This run uses the IHP SG13G2 PDK with a modified .lib file. The gates' delay, capacitance and power values were changed, so the results differ from those of the original IHP SG13G2. The other PDK files (.lef, .gds, wire RC) are unchanged.

**src/rtl/param_chan_fifo_pkg.sv**
```systemverilog
// Shared types, legality limits and width helpers for the multi-channel FIFO.
// Imported by both the per-channel FIFO and the arbitrating top.
package param_chan_fifo_pkg;

   localparam int DEF_BITSA = 7;
   typedef logic [DEF_BITSA:0] payload_t;

   localparam int NCHAN_MIN = 2;
   localparam int NCHAN_MAX = 16;
   localparam int DEPTH_MIN = 2;

   function automatic int ptr_w(input int depth);
      return (depth > 1) ? $clog2(depth) : 1;
   endfunction

   function automatic int cnt_w(input int depth);
      return $clog2(depth + 1);
   endfunction

   function automatic int chan_w(input int nchan);
      return (nchan > 1) ? $clog2(nchan) : 1;
   endfunction

endpackage

```
**src/rtl/param_chan_fifo_ch.sv**
```systemverilog
// Single-channel FIFO: power-of-two depth, natural pointer wrap, unreset storage.
// The caller guarantees no push when full and no pop when empty.
module param_chan_fifo_ch
   import param_chan_fifo_pkg::*;
#(
   parameter int  DEPTH  = 4,
   parameter type DATA_t = payload_t
) (
   input  logic                    clk,
   input  logic                    rst_n,
   input  logic                    push_i,
   input  logic                    pop_i,
   input  DATA_t                   data_i,
   output DATA_t                   head_o,
   output logic [cnt_w(DEPTH)-1:0] fill_o
);

   localparam int PW = ptr_w(DEPTH);
   localparam int CW = cnt_w(DEPTH);

   logic [PW-1:0] wr_ptr_q, wr_ptr_d;
   logic [PW-1:0] rd_ptr_q, rd_ptr_d;
   logic [CW-1:0] cnt_q, cnt_d;
   DATA_t         mem_q [DEPTH];

   always_comb begin
      wr_ptr_d = wr_ptr_q;
      rd_ptr_d = rd_ptr_q;
      cnt_d    = cnt_q;
      if (push_i) wr_ptr_d = wr_ptr_q + PW'(1);
      if (pop_i)  rd_ptr_d = rd_ptr_q + PW'(1);
      if (push_i && !pop_i)      cnt_d = cnt_q + CW'(1);
      else if (!push_i && pop_i) cnt_d = cnt_q - CW'(1);
   end

   always_ff @(posedge clk or negedge rst_n) begin
      if (!rst_n) begin
         wr_ptr_q <= '0;
         rd_ptr_q <= '0;
         cnt_q    <= '0;
      end else begin
         wr_ptr_q <= wr_ptr_d;
         rd_ptr_q <= rd_ptr_d;
         cnt_q    <= cnt_d;
      end
   end

   // Storage carries no reset; fill gates whether the head is meaningful.
   always_ff @(posedge clk) begin
      if (push_i) mem_q[wr_ptr_q] <= data_i;
   end

   assign head_o = mem_q[rd_ptr_q];
   assign fill_o = cnt_q;

endmodule

```
**src/rtl/param_chan_fifo.sv**
```systemverilog
// NCHAN independent FIFOs merged onto one output by a round-robin arbiter
// whose grant is held while the downstream stalls.
module param_chan_fifo
   import param_chan_fifo_pkg::*;
#(
   parameter int  NCHAN  = 4,
   parameter int  DEPTH  = 4,
   parameter int  BITSA  = 7,
   parameter type DATA_t = logic [BITSA:0]
) (
   input  logic                    clk,
   input  logic                    rst_n,
   input  logic [NCHAN-1:0]        in_valid,
   output logic [NCHAN-1:0]        in_ready,
   input  DATA_t                   in_data [NCHAN],
   output logic                    out_valid,
   input  logic                    out_ready,
   output DATA_t                   out_data,
   output logic [chan_w(NCHAN)-1:0] out_chan,
   output logic [cnt_w(DEPTH)-1:0] fill [NCHAN]
);

   localparam int CHW = chan_w(NCHAN);
   localparam int CW  = cnt_w(DEPTH);

   logic             alive_q;
   logic             lock_q, lock_d;
   logic [CHW-1:0]   lock_chan_q, lock_chan_d;
   logic [CHW-1:0]   rr_ptr_q, rr_ptr_d;
   logic [CHW-1:0]   arb_chan;
   logic [NCHAN-1:0] nonempty;
   logic [NCHAN-1:0] push;
   logic [NCHAN-1:0] pop;
   logic             pop_fire;
   DATA_t            head [NCHAN];

   // alive_q keeps in_ready low until the first edge after reset release.
   for (genvar i = 0; i < NCHAN; i++) begin : g_ch
      assign nonempty[i] = (fill[i] != '0);
      assign in_ready[i] = alive_q && (fill[i] < CW'(DEPTH));
      assign push[i]     = in_valid[i] && in_ready[i];
      assign pop[i]      = pop_fire && (out_chan == CHW'(i));

      param_chan_fifo_ch #(
         .DEPTH  (DEPTH),
         .DATA_t (DATA_t)
      ) u_ch (
         .clk    (clk),
         .rst_n  (rst_n),
         .push_i (push[i]),
         .pop_i  (pop[i]),
         .data_i (in_data[i]),
         .head_o (head[i]),
         .fill_o (fill[i])
      );
   end

   // Scan downwards so the lowest offset from rr_ptr is the last to win.
   always_comb begin
      int             idx;
      logic [CHW-1:0] sel;
      idx      = 0;
      sel      = '0;
      arb_chan = rr_ptr_q;
      for (int k = NCHAN - 1; k >= 0; k--) begin
         idx = int'(rr_ptr_q) + k;
         if (idx >= NCHAN) idx = idx - NCHAN;
         sel = CHW'(idx);
         if (nonempty[sel]) arb_chan = sel;
      end
   end

   assign out_valid = |nonempty;
   assign out_chan  = lock_q ? lock_chan_q : arb_chan;
   assign out_data  = head[out_chan];
   assign pop_fire  = out_valid && out_ready;

   always_comb begin
      rr_ptr_d    = rr_ptr_q;
      lock_d      = out_valid && !out_ready;
      lock_chan_d = out_chan;
      if (pop_fire) begin
         rr_ptr_d = (out_chan == CHW'(NCHAN - 1)) ? '0 : out_chan + CHW'(1);
      end
   end

   always_ff @(posedge clk or negedge rst_n) begin
      if (!rst_n) begin
         alive_q     <= 1'b0;
         lock_q      <= 1'b0;
         lock_chan_q <= '0;
         rr_ptr_q    <= '0;
      end else begin
         alive_q     <= 1'b1;
         lock_q      <= lock_d;
         lock_chan_q <= lock_chan_d;
         rr_ptr_q    <= rr_ptr_d;
      end
   end

endmodule

```
**config.mk**
```make
export PLATFORM = ihp-sg13g2
export DESIGN_NAME = param_chan_fifo
export DESIGN_NICKNAME = d
export VERILOG_FILES = /design/src/rtl/param_chan_fifo_pkg.sv /design/src/rtl/param_chan_fifo_ch.sv /design/src/rtl/param_chan_fifo.sv
export SDC_FILE = /design/constraint.sdc
export NUM_CORES = 1
export LEC_CHECK = 0
export CAP_MARGIN = 20
export CORE_MARGIN = 20
export CORE_UTILIZATION = 62
export DETAILED_ROUTE_END_ITERATION = 10
export DONT_BUFFER_PORTS = 1
export LIB_FILES = /design/modified/sg13g2_stdcell_typ_1p20V_25C.lib
export PLACE_DENSITY = 0.88
export SYNTH_ARGS = -nofsm -noshare
export SYNTH_HDL_FRONTEND = slang
export SYNTH_SLANG_ARGS = --single-unit
```
**constraint.sdc**
```tcl
create_clock -name clk -period 1.5 [get_ports clk]
set_input_delay 0.45 -clock clk [delete_from_list [all_inputs] [get_ports clk]]
set_output_delay 0.45 -clock clk [all_outputs]
set_load 0.02 [all_outputs]
```
**ihp-sg13g2_excerpts/config.mk**
```make
# From ihp-sg13g2/config.mk (excerpt)
# A value set with ?= is a default, which the design's own settings replace.
export DONT_USE_CELLS += \
sg13g2_lgcp_1 \
sg13g2_sighold \
sg13g2_slgcp_1 \
sg13g2_dfrbp_2
export IO_PLACER_V ?= Metal2
export IO_PLACER_H ?= Metal3
export MIN_ROUTING_LAYER    ?= Metal2
export MAX_ROUTING_LAYER    ?= Metal5
```
**ihp-sg13g2_excerpts/tech.lef**
```lef
# From ihp-sg13g2/lef/sg13g2_tech.lef (excerpt)
LAYER Metal2
  TYPE ROUTING ;
  DIRECTION VERTICAL ;
  PITCH 0.48 ;
  WIDTH 0.20 ;
END Metal2
LAYER Metal3
  TYPE ROUTING ;
  DIRECTION HORIZONTAL ;
  PITCH 0.42 ;
  WIDTH 0.20 ;
END Metal3
LAYER Metal4
  TYPE ROUTING ;
  DIRECTION VERTICAL ;
  PITCH 0.48 ;
  WIDTH 0.20 ;
END Metal4
LAYER Metal5
  TYPE ROUTING ;
  DIRECTION HORIZONTAL ;
  PITCH 0.42 ;
  WIDTH 0.20 ;
END Metal5
# From ihp-sg13g2/lef/sg13g2_stdcell.lef (excerpt)
SITE CoreSite
  CLASS CORE ;
  SIZE 0.48 BY 3.78 ;
END CoreSite
```
**ihp-sg13g2_excerpts/setRC.tcl**
```tcl
# From ihp-sg13g2/setRC.tcl (excerpt)
# kohm/um and pF/um, for estimates until the routed wires are extracted.
set_layer_rc -layer Metal2 -resistance 2.53519E-03 -capacitance 1.69121E-04
set_layer_rc -layer Metal3 -resistance 1.54329E-03 -capacitance 1.82832E-04
set_layer_rc -layer Metal4 -resistance 6.31424E-04 -capacitance 1.66454E-04
set_layer_rc -layer Metal5 -resistance 6.84051E-04 -capacitance 8.57431E-05
set_wire_rc -signal -resistance 2.07259E-03 -capacitance 1.73072E-04
set_wire_rc -clock -resistance 2.48603E-03 -capacitance 1.44812E-04
```
**ihp-sg13g2_excerpts/modified/cells.lib**
```liberty
/* modified .lib: these are not the original PDK's values */
/* An excerpt, not the whole library; the values are the modified ones that the flow read. Cells:
   for some kinds of gate, the type with the most total area after synthesis (run 1). It also covers
   part of the worst setup path after layout (run 1). Delay tables are given for some arcs of that
   path, cut to the rows and columns near its slews and loads. Of an arc's conditions, only those
   that set its delay on the path are kept. Further tables are examples, with their first few index
   points only. Other cells, attributes and tables are omitted. */
/* /design/modified/sg13g2_stdcell_typ_1p20V_25C.lib (modified) */
library (sg13g2_stdcell_typ_1p20V_25C) {
  delay_model : table_lookup;
  capacitive_load_unit (1,pf);
  leakage_power_unit : "1pW";
  time_unit : "1ns";
  voltage_unit : "1V";
  nom_voltage : 1.2;
  power_lut_template (POWER_7x7ds1) {
    variable_1 : input_transition_time;
    variable_2 : total_output_net_capacitance;
  }
  lu_table_template (TIMING_DELAY_7x7ds1) {
    variable_1 : input_net_transition;
    variable_2 : total_output_net_capacitance;
  }
  power_lut_template (passive_POWER_7x1ds1) {
    variable_1 : input_transition_time;
  }
  cell (sg13g2_a21o_1) {
    area : 12.7008;
    cell_leakage_power : 128.22;
    pin (X) {
      direction : "output";
      function : "((A1*A2)+B1)";
    }
    pin (A1) {
      direction : "input";
      capacitance : 0.00260888;
      rise_capacitance : 0.00260158;
      fall_capacitance : 0.00261618;
    }
    pin (A2) {
      direction : "input";
      capacitance : 0.00269505;
      rise_capacitance : 0.00273733;
      fall_capacitance : 0.00265275;
    }
    pin (B1) {
      direction : "input";
      capacitance : 0.00252636;
      rise_capacitance : 0.00258812;
      fall_capacitance : 0.00246462;
    }
  }
  cell (sg13g2_a221oi_1) {
    area : 14.5152;
    pin (Y) {
      direction : "output";
      function : "!((A1*A2)+(B1*B2)+C1)";
      timing () {
        related_pin : "A1";
        timing_sense : negative_unate;
        timing_type : combinational;
        when : "(A2 * B1 * !B2 * !C1)";
        cell_rise (TIMING_DELAY_7x7ds1) {
          index_1 ("0.0186, 0.0966, 0.174");
          index_2 ("0.001, 0.0234");
          values ( \
            "0.085432, 0.24588", \
            "0.10811, 0.27024", \
            "0.123849, 0.288602" \
          );
        }
      }
    }
    pin (A1) {
      direction : "input";
      capacitance : 0.00284789;
      rise_capacitance : 0.0028236;
      fall_capacitance : 0.00287218;
    }
    pin (A2) {
      direction : "input";
      capacitance : 0.00288237;
      rise_capacitance : 0.00292873;
      fall_capacitance : 0.00283602;
    }
    pin (B1) {
      direction : "input";
      capacitance : 0.00280755;
      rise_capacitance : 0.00279956;
      fall_capacitance : 0.00281554;
    }
    pin (B2) {
      direction : "input";
      capacitance : 0.00289977;
      rise_capacitance : 0.00296184;
      fall_capacitance : 0.0028377;
    }
    pin (C1) {
      direction : "input";
      capacitance : 0.00274166;
      rise_capacitance : 0.00281604;
      fall_capacitance : 0.00266729;
    }
  }
  cell (sg13g2_and2_1) {
    area : 9.072;
    cell_leakage_power : 89.4465;
    pin (X) {
      direction : "output";
      function : "(A*B)";
      timing () {
        related_pin : "A";
        timing_sense : positive_unate;
        timing_type : combinational;
        cell_rise (TIMING_DELAY_7x7ds1) {
          index_1 ("0.0186, 0.0966");
          index_2 ("0.001, 0.0234, 0.039");
          values ( \
            "0.0556899, 0.113469, 0.150179", \
            "0.0827292, 0.141326, 0.177972" \
          );
        }
      }
    }
    pin (A) {
      direction : "input";
      capacitance : 0.00205947;
      rise_capacitance : 0.00206094;
      fall_capacitance : 0.002058;
    }
    pin (B) {
      direction : "input";
      capacitance : 0.00205426;
      rise_capacitance : 0.0020975;
      fall_capacitance : 0.00201102;
    }
  }
  cell (sg13g2_buf_1) {
    area : 7.2576;
    cell_leakage_power : 101.492;
    pin (X) {
      direction : "output";
      function : "A";
    }
    pin (A) {
      direction : "input";
      capacitance : 0.00221812;
      rise_capacitance : 0.00224688;
      fall_capacitance : 0.00218937;
    }
  }
  cell (sg13g2_buf_4) {
    area : 14.5152;
    pin (X) {
      direction : "output";
      function : "A";
      timing () {
        related_pin : "A";
        timing_sense : positive_unate;
        timing_type : combinational;
        cell_fall (TIMING_DELAY_7x7ds1) {
          index_1 ("0.0186, 0.0966, 0.174");
          index_2 ("0.001, 0.0936");
          values ( \
            "0.0455846, 0.0924516", \
            "0.0728869, 0.12049", \
            "0.0909032, 0.140029" \
          );
        }
      }
    }
    pin (A) {
      direction : "input";
      capacitance : 0.00362811;
      rise_capacitance : 0.00378202;
      fall_capacitance : 0.00347421;
    }
  }
  cell (sg13g2_dfrbpq_1) {
    area : 48.9888;
    cell_leakage_power : 413.518;
    pin (Q) {
      direction : "output";
      function : "IQ";
    }
    pin (CLK) {
      direction : "input";
      capacitance : 0.00307434;
      rise_capacitance : 0.00329598;
      fall_capacitance : 0.00281577;
      internal_power () {
        rise_power (passive_POWER_7x1ds1) {
          index_1 ("0.0186, 0.0966, 0.174");
          values ( \
            "0.00994212, 0.00959445, 0.00961821" \
          );
        }
      }
    }
    pin (D) {
      direction : "input";
      capacitance : 0.00157578;
      rise_capacitance : 0.00156458;
      fall_capacitance : 0.00158699;
    }
    pin (RESET_B) {
      direction : "input";
      capacitance : 0.00564619;
      rise_capacitance : 0.00565721;
      fall_capacitance : 0.005637;
    }
    ff (IQ,IQN) {
      clear : "RESET_B'";
      clocked_on : "CLK";
      next_state : "D";
    }
  }
  cell (sg13g2_dfrbpq_2) {
    area : 50.8032;
    pin (Q) {
      direction : "output";
      function : "IQ";
      timing () {
        related_pin : "CLK";
        timing_sense : non_unate;
        timing_type : rising_edge;
        cell_fall (TIMING_DELAY_7x7ds1) {
          index_1 ("0.0186, 0.0966");
          index_2 ("0.001, 0.0468");
          values ( \
            "0.115089, 0.158127", \
            "0.141017, 0.184005" \
          );
        }
      }
    }
    pin (CLK) {
      direction : "input";
      capacitance : 0.00308476;
      rise_capacitance : 0.00330677;
      fall_capacitance : 0.00282574;
    }
    pin (D) {
      direction : "input";
      capacitance : 0.00157984;
      rise_capacitance : 0.0015688;
      fall_capacitance : 0.0015909;
    }
    pin (RESET_B) {
      direction : "input";
      capacitance : 0.0056951;
      rise_capacitance : 0.0057066;
      fall_capacitance : 0.00568552;
    }
    ff (IQ,IQN) {
      clear : "RESET_B'";
      clocked_on : "CLK";
      next_state : "D";
    }
  }
  cell (sg13g2_inv_1) {
    area : 5.4432;
    cell_leakage_power : 55.4428;
    pin (Y) {
      direction : "output";
      function : "!(A)";
      timing () {
        related_pin : "A";
        timing_sense : negative_unate;
        timing_type : combinational;
        cell_rise (TIMING_DELAY_7x7ds1) {
          index_1 ("0.0186, 0.0966, 0.174");
          index_2 ("0.001, 0.0234, 0.039");
          values ( \
            "0.0220042, 0.0908397, 0.137107", \
            "0.0426217, 0.136296, 0.184406", \
            "0.0529215, 0.172302, 0.226024" \
          );
        }
      }
    }
    pin (A) {
      direction : "input";
      capacitance : 0.00249468;
      rise_capacitance : 0.0025397;
      fall_capacitance : 0.00244967;
    }
  }
  cell (sg13g2_mux2_1) {
    area : 18.144;
    cell_leakage_power : 150.267;
    pin (X) {
      direction : "output";
      function : "(!S*A0)+(S*A1)";
      internal_power () {
        related_pin : "S";
        rise_power (POWER_7x7ds1) {
          index_1 ("0.0186, 0.0966, 0.174");
          index_2 ("0.001, 0.0234, 0.039");
          values ( \
            "0.00962138, 0.0100248, 0.010054", \
            "0.00952456, 0.00990753, 0.00996944", \
            "0.00949148, 0.00979941, 0.00986471" \
          );
        }
      }
    }
    pin (A0) {
      direction : "input";
      capacitance : 0.002002;
      rise_capacitance : 0.00203257;
      fall_capacitance : 0.00197142;
    }
    pin (A1) {
      direction : "input";
      capacitance : 0.00207692;
      rise_capacitance : 0.00210737;
      fall_capacitance : 0.00204647;
    }
    pin (S) {
      direction : "input";
      capacitance : 0.00363622;
      rise_capacitance : 0.00366954;
      fall_capacitance : 0.0036029;
    }
  }
  cell (sg13g2_mux4_1) {
    area : 38.1024;
    pin (X) {
      direction : "output";
      function : "(A0*(!S0*!S1))+(A1*(S0*!S1))+(A2*(!S0*S1))+(A3*(S0*S1))";
      timing () {
        related_pin : "S0";
        timing_sense : negative_unate;
        timing_type : combinational;
        when : "(A2 * !A3 * S1)";
        cell_rise (TIMING_DELAY_7x7ds1) {
          index_1 ("0.0186, 0.0966");
          index_2 ("0.0234, 0.039");
          values ( \
            "0.158969, 0.186937", \
            "0.182298, 0.210107" \
          );
        }
      }
    }
    pin (A0) {
      direction : "input";
      capacitance : 0.00200333;
      rise_capacitance : 0.00203463;
      fall_capacitance : 0.00197202;
    }
    pin (A1) {
      direction : "input";
      capacitance : 0.00198701;
      rise_capacitance : 0.0020164;
      fall_capacitance : 0.00195764;
    }
    pin (A2) {
      direction : "input";
      capacitance : 0.00200236;
      rise_capacitance : 0.00203242;
      fall_capacitance : 0.0019723;
    }
    pin (A3) {
      direction : "input";
      capacitance : 0.00204682;
      rise_capacitance : 0.00207604;
      fall_capacitance : 0.0020176;
    }
    pin (S0) {
      direction : "input";
      capacitance : 0.00593912;
      rise_capacitance : 0.00707808;
      fall_capacitance : 0.00480017;
    }
    pin (S1) {
      direction : "input";
      capacitance : 0.003613;
      rise_capacitance : 0.00365278;
      fall_capacitance : 0.00357322;
    }
  }
  cell (sg13g2_nand2_1) {
    area : 7.2576;
    cell_leakage_power : 64.184;
    pin (Y) {
      direction : "output";
      function : "!(A*B)";
    }
    pin (A) {
      direction : "input";
      capacitance : 0.00210673;
      rise_capacitance : 0.00213718;
      fall_capacitance : 0.00207628;
    }
    pin (B) {
      direction : "input";
      capacitance : 0.00217403;
      rise_capacitance : 0.0022601;
      fall_capacitance : 0.00208795;
    }
  }
  cell (sg13g2_nand2_2) {
    area : 10.8864;
    pin (Y) {
      direction : "output";
      function : "!(A*B)";
      timing () {
        related_pin : "A";
        timing_sense : negative_unate;
        timing_type : combinational;
        cell_fall (TIMING_DELAY_7x7ds1) {
          index_1 ("0.0186, 0.0966");
          index_2 ("0.001, 0.0468");
          values ( \
            "0.0172106, 0.0796619", \
            "0.0301718, 0.105329" \
          );
        }
      }
    }
    pin (A) {
      direction : "input";
      capacitance : 0.00408188;
      rise_capacitance : 0.00414948;
      fall_capacitance : 0.00401429;
    }
    pin (B) {
      direction : "input";
      capacitance : 0.00417058;
      rise_capacitance : 0.00434519;
      fall_capacitance : 0.00399598;
    }
  }
  cell (sg13g2_nor2b_1) {
    area : 9.072;
    pin (Y) {
      direction : "output";
      function : "!(A+!B_N)";
      timing () {
        related_pin : "A";
        timing_sense : negative_unate;
        timing_type : combinational;
        cell_fall (TIMING_DELAY_7x7ds1) {
          index_1 ("0.0966, 0.174");
          index_2 ("0.001, 0.0234");
          values ( \
            "0.0280015, 0.0778622", \
            "0.0354128, 0.100198" \
          );
        }
      }
    }
    pin (A) {
      direction : "input";
      capacitance : 0.00219261;
      rise_capacitance : 0.00224803;
      fall_capacitance : 0.00213718;
    }
    pin (B_N) {
      direction : "input";
      capacitance : 0.00169945;
      rise_capacitance : 0.0017221;
      fall_capacitance : 0.0016768;
    }
  }
  cell (sg13g2_nor3_1) {
    area : 9.072;
    cell_leakage_power : 60.8538;
    pin (Y) {
      direction : "output";
      function : "!(A+B+C)";
    }
    pin (A) {
      direction : "input";
      capacitance : 0.00225823;
      rise_capacitance : 0.0022276;
      fall_capacitance : 0.00228886;
    }
    pin (B) {
      direction : "input";
      capacitance : 0.00226669;
      rise_capacitance : 0.00225949;
      fall_capacitance : 0.00227391;
    }
    pin (C) {
      direction : "input";
      capacitance : 0.00217407;
      rise_capacitance : 0.00223214;
      fall_capacitance : 0.002116;
    }
  }
  cell (sg13g2_o21ai_1) {
    area : 9.072;
    cell_leakage_power : 82.316;
    pin (Y) {
      direction : "output";
      function : "!((A1+A2)*B1)";
      timing () {
        related_pin : "A1";
        timing_sense : negative_unate;
        timing_type : combinational;
        cell_rise (TIMING_DELAY_7x7ds1) {
          index_1 ("0.0186, 0.0966, 0.174");
          index_2 ("0.001, 0.0234");
          values ( \
            "0.0521364, 0.174429", \
            "0.0743717, 0.199705", \
            "0.0888295, 0.221337" \
          );
        }
      }
    }
    pin (A1) {
      direction : "input";
      capacitance : 0.00377614;
      rise_capacitance : 0.00387988;
      fall_capacitance : 0.00367239;
    }
    pin (A2) {
      direction : "input";
      capacitance : 0.00374147;
      rise_capacitance : 0.00395084;
      fall_capacitance : 0.0035321;
    }
    pin (B1) {
      direction : "input";
      capacitance : 0.00359479;
      rise_capacitance : 0.00369557;
      fall_capacitance : 0.003494;
    }
  }
  cell (sg13g2_or3_1) {
    area : 12.7008;
    cell_leakage_power : 115.827;
    pin (X) {
      direction : "output";
      function : "(A+B+C)";
      timing () {
        related_pin : "A";
        timing_sense : positive_unate;
        timing_type : combinational;
        cell_fall (TIMING_DELAY_7x7ds1) {
          index_1 ("0.0186, 0.0966");
          index_2 ("0.001, 0.0234, 0.039");
          values ( \
            "0.146262, 0.2287, 0.27036", \
            "0.17597, 0.258579, 0.300632" \
          );
        }
      }
    }
    pin (A) {
      direction : "input";
      capacitance : 0.00236075;
      rise_capacitance : 0.00237038;
      fall_capacitance : 0.00235113;
    }
    pin (B) {
      direction : "input";
      capacitance : 0.00230014;
      rise_capacitance : 0.00233359;
      fall_capacitance : 0.0022667;
    }
    pin (C) {
      direction : "input";
      capacitance : 0.0021868;
      rise_capacitance : 0.00227444;
      fall_capacitance : 0.00209917;
    }
  }
  cell (sg13g2_tiehi) {
    area : 7.2576;
    cell_leakage_power : 34.259;
    pin (L_HI) {
      direction : "output";
      function : "1";
    }
  }
  cell (sg13g2_xnor2_1) {
    area : 14.5152;
    cell_leakage_power : 140.232;
    pin (Y) {
      direction : "output";
      function : "!(A^B)";
      timing () {
        related_pin : "A";
        timing_sense : non_unate;
        timing_type : combinational;
        cell_rise (TIMING_DELAY_7x7ds1) {
          index_1 ("0.0186, 0.0966, 0.174");
          index_2 ("0.001, 0.0234, 0.039");
          values ( \
            "0.0326377, 0.111849, 0.165808", \
            "0.0491627, 0.13115, 0.185327", \
            "0.0594283, 0.14782, 0.202466" \
          );
        }
      }
      internal_power () {
        related_pin : "B";
        rise_power (POWER_7x7ds1) {
          index_1 ("0.0186, 0.0966, 0.174");
          index_2 ("0.001, 0.0234, 0.039");
          values ( \
            "0.0058069, 0.00578277, 0.00565102", \
            "0.00556075, 0.00567584, 0.00564787", \
            "0.00556483, 0.00568601, 0.00564587" \
          );
        }
      }
    }
    pin (A) {
      direction : "input";
      capacitance : 0.00618397;
      rise_capacitance : 0.00622048;
      fall_capacitance : 0.00614746;
    }
    pin (B) {
      direction : "input";
      capacitance : 0.00559714;
      rise_capacitance : 0.00562057;
      fall_capacitance : 0.00557371;
    }
  }
}
```
The following results are with the modified .lib, not the original.
## The excerpt's cells in the synthesized netlist (run 1)

Cells by type:

| cell | count | area of all instances (um^2) |
|---|---|---|
| dfrbpq_1 | 162 | 7936.2 |
| mux2_1 | 130 | 2358.7 |
| mux4_1 | 40 | 1524.1 |
| xnor2_1 | 25 | 362.9 |
| buf_1 | 33 | 239.5 |
| nand2_1 | 26 | 188.7 |
| nor3_1 | 13 | 117.9 |
| o21ai_1 | 10 | 90.7 |
| inv_1 | 13 | 70.8 |
| nor2b_1 | 7 | 63.5 |
| buf_4 | 4 | 58.1 |
| and2_1 | 6 | 54.4 |
| a21o_1 | 4 | 50.8 |
| a221oi_1 | 3 | 43.5 |
| or3_1 | 3 | 38.1 |
| tiehi | 1 | 7.3 |
| other types (18) | 68 | 729.3 |
| total | 548 | 13934.5 |

## Worst setup path after layout (run 1), arc by arc

Loads are pin plus wire capacitance. Wire resistance can move a delay away from a plain table lookup.

- Path type: reg2out
- Launch clock arrival: 0.2561 ns

Arc by arc:

| cell | timing arc | edges | input wire delay (ns) | slew at the input (ns) | output load (pF) | cell delay (ns) |
|---|---|---|---|---|---|---|
| dfrbpq_2 | CLK->Q | rise->fall | 0.0000 | 0.0205 | 0.0087 | 0.1229 |
| or3_1 | A->X | fall->fall | 0.0001 | 0.0189 | 0.0047 | 0.1600 |
| buf_4 | A->X | fall->fall | 0.0000 | 0.0422 | 0.0184 | 0.0626 |
| a221oi_1 | A1->Y | fall->rise | 0.0004 | 0.0211 | 0.0092 | 0.1446 |
| nor2b_1 | A->Y | rise->fall | 0.0001 | 0.1417 | 0.0091 | 0.0534 |
| nor2_2 | B->Y | fall->rise | 0.0001 | 0.0369 | 0.0107 | 0.0434 |
| nand2_2 | A->Y | rise->fall | 0.0001 | 0.0404 | 0.0202 | 0.0483 |
| buf_4 | A->X | fall->fall | 0.0003 | 0.0449 | 0.0410 | 0.0750 |
| mux4_1 | S0->X | fall->rise | 0.0003 | 0.0330 | 0.0308 | 0.1760 |

- Arrival time: 1.1448 ns
- Data required time: 1.0500 ns
- Slack: -0.0948 ns

The following results are with the modified .lib, not the original.
==> flow_summary.ini, run 1 <==
[cts]
clk_pin_slew_ns = 0.02
cts_tree = done
clockBufferDepth = 3
htreeDepth = 5
clk_latency_ns = 0.26
cts_sinks = 162
clock-root-buffer = buf_8
cts_buffers = 49
ctsHoldBuffers = 0

[drt]
dr.max_layer_used = Metal4
vias_per_cell = 6.50
vias = 4797
dr_wl_metal4_um = 790
drt_wl_total_um = 25400
drt_iter0_drc = 290
avgRoutedWirePerCell_um = 34.4
antenna_left = 0
drcViolationCount = 0
dr_wl_metal3_um = 10500
drt_first_pass_iters = 4
wl_metal2_um = 14100

[floorplanning]
start_util_pct = 65.0
coreArea_mm2 = 0.0214
nWellTaps = 0
die-area_mm2 = 0.0361
fp.dieH_um = 190
num_rows = 38
die_x_um = 190
pin_count = 66

[sta]
hold_viol_final = 0
relSlewSlack_pct = 87.0
setup_viol = 8
fin_crit_ns = 1.59
fmax_ghz = 0.627
min_period_over_period_pct = 106
slew_violations = 0
drv_fanout = 1
worst_slack_ns = -0.0948
fin_hold_ws_ns = 0.186
tightestPinTransition_ns = 0.325
skew_ns = 0.00420
rsz0062_at_grt = yes

[yosys]
synthSimpleGateAreaFrac_pct = 7.06
syn_inst = 548
synth_comb_area_leader = multiplexers
yosysSeqAreaShare_pct = 57.0
synth.area.mux_share_pct = 27.9
synth_compound_area_share_pct = 1.90
syn_avg_cell_area_um2 = 25.4
synth_warnings = 1
synth_area_mm2 = 0.0139
synth-xor-area-share_pct = 2.92
synth_seq_cells = 162
ys_types = 34

[global_routing]
grt_pass1_vias = 5131
antenna_found_initial = 0
grtUsageTotal_pct = 9.58
gr-total-overflow = 0
grt_max_degree = 35
grt_pass1_wl_um = 38600

[worst_setup_path]
cp.required_ns = 1.05
critPathMaxFanout = 4
path_class = flip-flop to primary output
start_kind = flip-flop
worstPathArrival_ns = 1.14
end_kind = primary output

[finish]
n_antenna_cell = 0
drive_gt1_share_pct = 9.89
synthToLayoutAreaGrowth_pct = 18.5
fillers = 741
nNetsFinal = 777
final_common_cell = dfrbpq_1
regArea_mm2 = 0.00794
final_cell_mix = dfrbpq_1, mux2_1, tiehi, buf_1, mux4_1
multi_input_area_mm2 = 0.00557

[power_and_ir_drop]
p_per_area_mw_per_mm2 = 1040
ir_worst_vdd_mv = 14.6
p_leak_nw = 301
p_total_mw = 17.2

[run_status]
violations = fanout limit, setup timing
outcome = finished with violations

[hold_path]
hold_class = flip-flop to flip-flop

[placed_design]
hpwl_um = 17600
portBuffers = 0
gp_congestion = 0.518

[job]
drv_cap = 0
-- state kept, by name (all words and copies together) (netlist names) --
signal,flops
g_ch.u_ch.mem_q,128
lock_chan_q,2
alive_q,1
g_ch.u_ch.fill_o,12
lock_q,1
g_ch.u_ch.wr_ptr_q,8
g_ch.u_ch.rd_ptr_q,8
rr_ptr_q,2
-- worst paths after layout --
path | from | endpoint | slack, ns | depth (start not counted)
max | g_ch[0].u_ch.fill_o[1]$_DFFE_PN0P_ | out_data[4] | -0.09 | 8
min | g_ch[3].u_ch.rd_ptr_q[1]$_DFFE_PN0P_ | g_ch[3].u_ch.rd_ptr_q[1]$_DFFE_PN0P_ | 0.19 | 1
max reg2reg | g_ch[2].u_ch.fill_o[2]$_DFFE_PN0P_ | g_ch[1].u_ch.fill_o[2]$_DFFE_PN0P_ | 0.06 | 19
min reg2reg | g_ch[3].u_ch.rd_ptr_q[1]$_DFFE_PN0P_ | g_ch[3].u_ch.rd_ptr_q[1]$_DFFE_PN0P_ | 0.19 | 1
max in group asynchronous | rst_n | alive_q$_DFF_PN0_ | 1.21 | 0
min in group asynchronous | rst_n | lock_q$_DFF_PN0_ | 0.27 | 0
-- logic make-up (layout without fill, tap and decap cells) --
kind of cell / after synthesis / count (layout)
buffers and inverters: 56 / 118
flip-flops: 162 / 162
other: 1 / 129
AO/OA/AOI/OAI: 24 / 24
XOR/XNOR: 28 / 28
AND/OR/NAND/NOR: 107 / 107
multiplexers: 170 / 170
-- cell type report --
cell class,count,area share (%)
inverters,14,0.539
repair buffers,53,2.70
clock buffers,51,9.29
flip-flops and latches,162,48.1
tie cells,129,5.67
multi-input cells,329,33.7
-- metrics by stage --
step           setup WS (ns)  instance area, µm²  TNS [ns]  instances  util, %
2_1_floorplan         0.0571               14900         0        676        -
3_3_place_gp           0.156               14800         0        669     68.9
3_5_place_dp           0.101               14800         0        669     68.9
4_1_cts              -0.0952               16400    -0.712        730     76.6
5_1_grt               -0.163               16500     -1.38        738     77.0
6_report             -0.0948               16500    -0.679        738     77.0
-- synth_stat cells, drive strengths merged --
| cell type | number | area (µm²) |
|---|---|---|
| nand2 | 26 | 189 |
| a221oi | 3 | 43.5 |
| nand2b | 7 | 63.5 |
| dfrbpq | 162 | 7940 |
| a21oi | 3 | 32.7 |
| xnor2 | 25 | 363 |
| o21ai | 10 | 90.7 |
| xor2 | 3 | 43.5 |
| nor2 | 14 | 102 |
| buf | 42 | 372 |
| nand3 | 10 | 90.7 |
| nor3 | 14 | 134 |
| nor4 | 5 | 76.2 |
| mux2 | 130 | 2360 |
| a22oi | 3 | 32.5 |
| or3 | 3 | 38.1 |
| mux4 | 40 | 1520 |
| or2 | 1 | 9.07 |
| nand4 | 8 | 87.1 |
| and2 | 6 | 54.4 |
| nand3b | 2 | 25.4 |
| and3 | 4 | 50.8 |
| nor2b | 7 | 63.5 |
| inv | 14 | 81.6 |
| tiehi | 1 | 7.26 |
| a21o | 5 | 65.3 |
-- timing repair --
item | 4_1_cts | 5_1_grt
pin swaps | 4 | 5
cloned | 0 | 0
setup buffers | 10 | 9
setup endpoints to repair | 10 | 15
resized for setup | 8 | 6
-- metal layers --
metal | up-vias | global-route usage, %
Metal3 | 122 | 14.1
Metal4 | 0 | 0.198
Metal1 | 2401 | -
Metal5 | - | 0
Metal2 | 2274 | 25.3
-- where the power goes --
part           switching (mW)  internal, mW
Combinational            1.54          2.36
Clock                    1.47          4.06
Sequential              0.584          7.18
-- worst max-delay path: stages, from the launching register on --
cell and delay (ns):
dfrbpq_2 0.12, or3_1 0.16, buf_4 0.06, a221oi_1 0.14
nor2b_1 0.05, nor2_2 0.04, nand2_2 0.05, buf_4 0.07
mux4_1 0.18
Note: power is estimated with default switching activity, not from simulation.
==> inputs of run 2 (changes only) <==
CTS_BUF_LIST = sg13g2_buf_8 sg13g2_buf_16   (was default)
The following results are with the modified .lib, not the original.
==> run 2 against run 1 <==
The run still ends with fanout limit, setup timing unresolved; clock power is 0.9% lower; combinational power hardly changed; global-route usage hardly changed; cell count stayed put; utilization is 0.085 points lower; fmax is 0.17% higher; non-clock buffer count stayed put; highest routed layer unchanged.
==> flow_summary.ini, run 2 (synthesized netlist as in run 1, its figures left out) <==
[power_and_ir_drop]
p_leak_nw = 300
ir_worst_vdd_mv = 14.6
p_per_area_mw_per_mm2 = 1040

[hold_path]
whs_endpoint = g_ch[3].u_ch.rd_ptr_q[1]$_DFFE_PN0P_
hold_path_startpoint = g_ch[3].u_ch.rd_ptr_q[1]$_DFFE_PN0P_
holdPathStages = 1
hold_class = flip-flop to flip-flop

[finish]
n_antenna_cell = 0
final_cell_mix = dfrbpq_1, mux2_1, tiehi, buf_1, mux4_1
final_common_cell = dfrbpq_1
drive_gt1_share_pct = 9.62
regArea_mm2 = 0.00794
largest_register_ffs = 128
synthToLayoutAreaGrowth_pct = 18.3
multi_input_area_mm2 = 0.00557
final-instance-count-excl-fill = 738
fillers = 750
regMostFlops = g_ch.u_ch.mem_q
final_util_pct = 76.9
nNetsFinal = 777

[sta]
relSlewSlack_pct = 87.3
drv_fanout = 1
fin_setup_tns_ns = -0.664
min_period_over_period_pct = 106
tightestPinTransition_ns = 0.318
skew_ns = 0.00420
fin_crit_ns = 1.59
slew_violations = 0
hold_viol_final = 0
rsz0062_at_grt = yes
worst_slack_ns = -0.0920
setup_viol = 8
fmax_ghz = 0.628

[drt]
antenna_left = 0
drt_iter0_drc = 336
vias = 4793
drt_wl_total_um = 25400
drcViolationCount = 0
drt_first_pass_iters = 4
vias_per_cell = 6.49
avgRoutedWirePerCell_um = 34.5

[worst_setup_path]
worstPathArrival_ns = 1.14
path_class = flip-flop to primary output
reg2reg_depth = 19
reg2reg_to = g_ch[1].u_ch.fill_o[2]$_DFFE_PN0P_
cp.required_ns = 1.05
r2r_setup_slack_ns = 0.05
timing.rr.start = g_ch[2].u_ch.fill_o[2]$_DFFE_PN0P_
cpMostUsedCell = buf_4
crit_slowest_cell = mux4_1
start_kind = flip-flop
crit_chain = or3_1, buf_4, a221oi_1, nor2b_1, nor2_2, nand2_2, buf_4, mux4_1
critPathMaxFanout = 4
max_stage_delay_ns = 0.18
end_kind = primary output

[cts]
clock-root-buffer = buf_8
cts_buffers = 49
clk_pin_slew_ns = 0.02
cts_sinks = 162
clk_latency_ns = 0.26
htreeDepth = 5
cts_tree = done
clockBufferDepth = 3

[placed_design]
pre_cts_slack_ns = 0.101
dp.cells = 669
hpwl_um = 17600
gp_congestion = 0.518
portBuffers = 0

[run_status]
violations = fanout limit, setup timing
outcome = finished with violations

[global_routing]
grt_pass1_wl_um = 38400
grt_max_degree = 35
grt_pass1_vias = 5094
grtUsageTotal_pct = 9.55
antenna_found_initial = 0
gr-total-overflow = 0

[floorplanning]
start_util_pct = 65.0
coreArea_mm2 = 0.0214
nWellTaps = 0
pin_count = 66
num_rows = 38
die_x_um = 190
fp.dieH_um = 190
die-area_mm2 = 0.0361

[job]
drv_cap = 0
## run 2: cell count changes in the layout (fill, tap and decap cells not counted)
cell and change:
inv_1 +2, buf_4 -2
## run 2: per-layer routing
layer | global-route usage [%] | vias to the layer above | wire length, µm
Metal1 | - | 2404 | -
Metal5 | 0 | - | 0
Metal2 | 25.2 | 2266 | 14200
Metal4 | 0.0618 | 0 | 700
Metal3 | 14.2 | 123 | 10600
## run 2: stage by stage
stage / area (µm²) / hold WS, ns / total power [mW]
after floorplan: 14900 / 0.180 / 10.7
after global placement: 14800 / 0.178 / 11.3
after detailed placement: 14800 / 0.181 / 11.5
after CTS: 16400 / 0.186 / 17.1
after global routing: 16500 / 0.192 / 17.7
final: 16500 / 0.186 / 17.1
## run 2: critical path: cells and delay by family (launching register included)
kind	cells	cell delay [ns]
compound gates	1	0.14
buf+inv	2	0.13
flops	1	0.12
mux	1	0.18
simple gates	4	0.30
## run 2: worst max path at each step
stage	start	endpoint	cells after the start
floorplan	g_ch[0].u_ch.fill_o[0]$_DFFE_PN0P_	out_data[0]	11
global placement	g_ch[0].u_ch.fill_o[0]$_DFFE_PN0P_	out_data[2]	7
detailed placement	g_ch[0].u_ch.fill_o[0]$_DFFE_PN0P_	out_data[2]	7
CTS	g_ch[0].u_ch.fill_o[0]$_DFFE_PN0P_	out_data[2]	7
global route	g_ch[2].u_ch.fill_o[2]$_DFFE_PN0P_	out_data[4]	7
finish	g_ch[0].u_ch.fill_o[1]$_DFFE_PN0P_	out_data[4]	8
## run 2: area by class of cell
type / count / share of cell area [%]
sequential: 162 / 48.1
multi-input combinational: 329 / 33.8
clock buffer: 49 / 9.12
tie: 129 / 5.68
timing repair buffer: 53 / 2.71
inverter: 14 / 0.539
clock inverter: 2 / 0.0660
## run 2: power by group
part           internal, mW  switching (mW)  total [mW]
clock network          4.01            1.47        5.48
logic                  2.36            1.54        3.90
registers              7.18           0.586        7.77
total                  13.5            3.59        17.1
## run 2: what timing repair did
action | CTS | global route
resized for setup | 8 | 6
pin swaps | 4 | 5
cloned | 0 | 0
setup buffers | 10 | 9
hold buffers | 0 | 0
endpoints found under the setup margin | 10 | 15
==> inputs of run 3 (changes only) <==
CELL_PAD_IN_SITES_DETAIL_PLACEMENT = 1   (was default)
CELL_PAD_IN_SITES_GLOBAL_PLACEMENT = 1   (was default)
CORE_UTILIZATION = 53   (was 62)
PLACE_DENSITY = 0.87   (was 0.88)
SETUP_SLACK_MARGIN = 0.15   (was default)
The following results are with the modified .lib, not the original.
==> run 3 against run 2 <==
The run still ends with fanout limit, setup timing unresolved; die area increased by 13%; clock skew increased by 0.0011 ns; first-iteration DRC count increased by 12%; sequential share of layout area decreased by 1.2 points; sequential power increased by 2%; non-clock buffer count increased by 25; register-to-register slack got worse by 0.43 ns; fmax decreased by 15%; setup slack got worse by 0.29 ns; hold slack got worse by 0.0030 ns; cell count increased by 3.7%.
==> flow_summary.ini, run 3 (synthesized netlist as in run 1, its figures left out) <==
[run_status]
outcome = finished with violations
violations = fanout limit, setup timing

[drt]
antenna_left = 0
drcViolationCount = 0
drt_iter0_drc = 376
dr_wl_metal3_um = 11900
drt_wl_total_um = 30200
dr_wl_metal4_um = 1270
avgRoutedWirePerCell_um = 39.5
drt_first_pass_iters = 4
vias = 5128
wl_metal2_um = 17000
vias_per_cell = 6.70

[global_routing]
grt_pass1_wl_um = 42700
gr-total-overflow = 0
antenna_found_initial = 0
grt_max_degree = 35
grtUsageTotal_pct = 9.25
grt_pass1_vias = 5383

[sta]
hold_viol_final = 0
tightestPinTransition_ns = 0.323
skew_ns = 0.00532
relSlewSlack_pct = 87.1
setup_viol = 22
min_period_over_period_pct = 125
rsz0062_at_grt = yes
worst_slack_ns = -0.377
fmax_ghz = 0.533
fin_crit_ns = 1.88
slew_violations = 0
drv_fanout = 1

[placed_design]
portBuffers = 0
dp.cells = 666
gp_congestion = 0.509
placed_area_mm2 = 0.0148
hpwl_um = 19100

[cts]
cts_tree = done
clock-root-buffer = buf_8
cts_sinks = 162
cts_buffers = 49
clockBufferDepth = 3
htreeDepth = 5
clk_pin_slew_ns = 0.02
ctsHoldBuffers = 0
clk_latency_ns = 0.26

[finish]
fin_area_mm2 = 0.0169
final-instance-count-excl-fill = 765
n_antenna_cell = 0
drive_gt1_share_pct = 13.1
final_common_cell = dfrbpq_1
synthToLayoutAreaGrowth_pct = 21.5
largest_register_ffs = 128
multi_input_area_mm2 = 0.00558
nNetsFinal = 802
final_cell_mix = dfrbpq_1, mux2_1, tiehi, buf_8, buf_1
fillers = 1377
regMostFlops = g_ch.u_ch.mem_q
regArea_mm2 = 0.00794

[power_and_ir_drop]
ir_worst_vdd_mv = 6.98
p_per_area_mw_per_mm2 = 1040
p_leak_nw = 396

[floorplanning]
die_x_um = 202
num_rows = 42
pin_count = 66
die-area_mm2 = 0.0409
coreArea_mm2 = 0.0257
start_util_pct = 54.3
nWellTaps = 0
fp.dieH_um = 202

[worst_setup_path]
path_class = flip-flop to flip-flop
end_kind = flip-flop
critPathMaxFanout = 4
cp.required_ns = 1.67
worstPathArrival_ns = 2.05
start_kind = flip-flop

[hold_path]
hold_class = flip-flop to flip-flop

[job]
drv_cap = 0
run 3: changes by cell type in the layout (fill, tap and decap cells not counted), moves of 2 or more:
cell,delta
buf_4,-2
nand2_2,+2
dfrbpq_2,+3
inv_1,+2
buf_8,+12
buf_2,+12
nand2_1,-2
dfrbpq_1,-3
buf_1,+3
run 3: path summary, 6_finish.rpt:
path | startpoint | endpoint | slack (ns) | cells past startpoint
worst min register to register | g_ch[0].u_ch.rd_ptr_q[1]$_DFFE_PN0P_ | g_ch[0].u_ch.rd_ptr_q[1]$_DFFE_PN0P_ | 0.18 | 1
min in group asynchronous | rst_n | alive_q$_DFF_PN0_ | 0.27 | 0
worst max-delay path | g_ch[0].u_ch.fill_o[1]$_DFFE_PN0P_ | g_ch[3].u_ch.rd_ptr_q[1]$_DFFE_PN0P_ | -0.38 | 26
worst max register to register | g_ch[0].u_ch.fill_o[1]$_DFFE_PN0P_ | g_ch[3].u_ch.rd_ptr_q[1]$_DFFE_PN0P_ | -0.38 | 26
max in group asynchronous | rst_n | g_ch[0].u_ch.wr_ptr_q[1]$_DFFE_PN0P_ | 1.21 | 0
worst min-delay path | g_ch[0].u_ch.rd_ptr_q[1]$_DFFE_PN0P_ | g_ch[0].u_ch.rd_ptr_q[1]$_DFFE_PN0P_ | 0.18 | 1
run 3: final cells by class:
cell class,count,share of cell area [%]
clock buffer,49,8.89
clock inverter,4,0.129
inverter,14,0.622
multi-input combinational,329,33.0
sequential,162,46.9
tie,129,5.53
timing repair buffer,78,4.91
run 3: layer usage:
metal,vias up,global-route usage (%),part of all wire [%]
Metal1,2457,-,-
Metal4,0,0.377,4.2
Metal2,2522,24.5,56
Metal3,149,13.4,40
Metal5,-,0,0
run 3: worst max-delay path: stages, from the launching register on:
cell and delay [ns]:
dfrbpq_2 0.12, or3_1 0.16, buf_4 0.07, a221oi_1 0.16
buf_2 0.10, buf_1 0.05, buf_1 0.04, buf_2 0.06
buf_8 0.05, buf_8 0.04, buf_8 0.04, buf_8 0.04
buf_8 0.04, buf_8 0.04, buf_8 0.04, buf_2 0.04
buf_1 0.04, buf_1 0.04, buf_1 0.06, buf_2 0.06
nand2b_2 0.06, nand4_1 0.10, buf_2 0.08, a21oi_2 0.08
buf_2 0.07, nand2_2 0.03, xnor2_1 0.05
run 3: power by group:
part / internal, mW / switching, mW
logic: 2.50 / 1.64
clock network: 4.01 / 1.51
registers: 7.19 / 0.721
total: 13.7 / 3.86
run 3: timing repair:
action | 4_1_cts | 5_1_grt
pin swaps | 16 | 13
setup buffers | 27 | 19
resized for setup | 11 | 32
setup endpoints to repair | 11 | 27
gates cloned | 0 | 0
run 3: metrics by stage:
stage | TNS [ns] | total power [mW] | worst slack, ns | hold WS (ns) | util (%)
after floorplan | 0 | 10.7 | 0.148 | 0.180 | -
after global placement | 0 | 11.4 | 0.133 | 0.180 | 57.5
after detailed placement | 0 | 11.6 | 0.0857 | 0.181 | 57.5
after CTS | -1.04 | 17.2 | -0.0867 | 0.186 | 64.4
after global routing | -7.76 | 18.2 | -0.462 | 0.192 | 65.9
final | -6.12 | 17.6 | -0.377 | 0.183 | 65.9
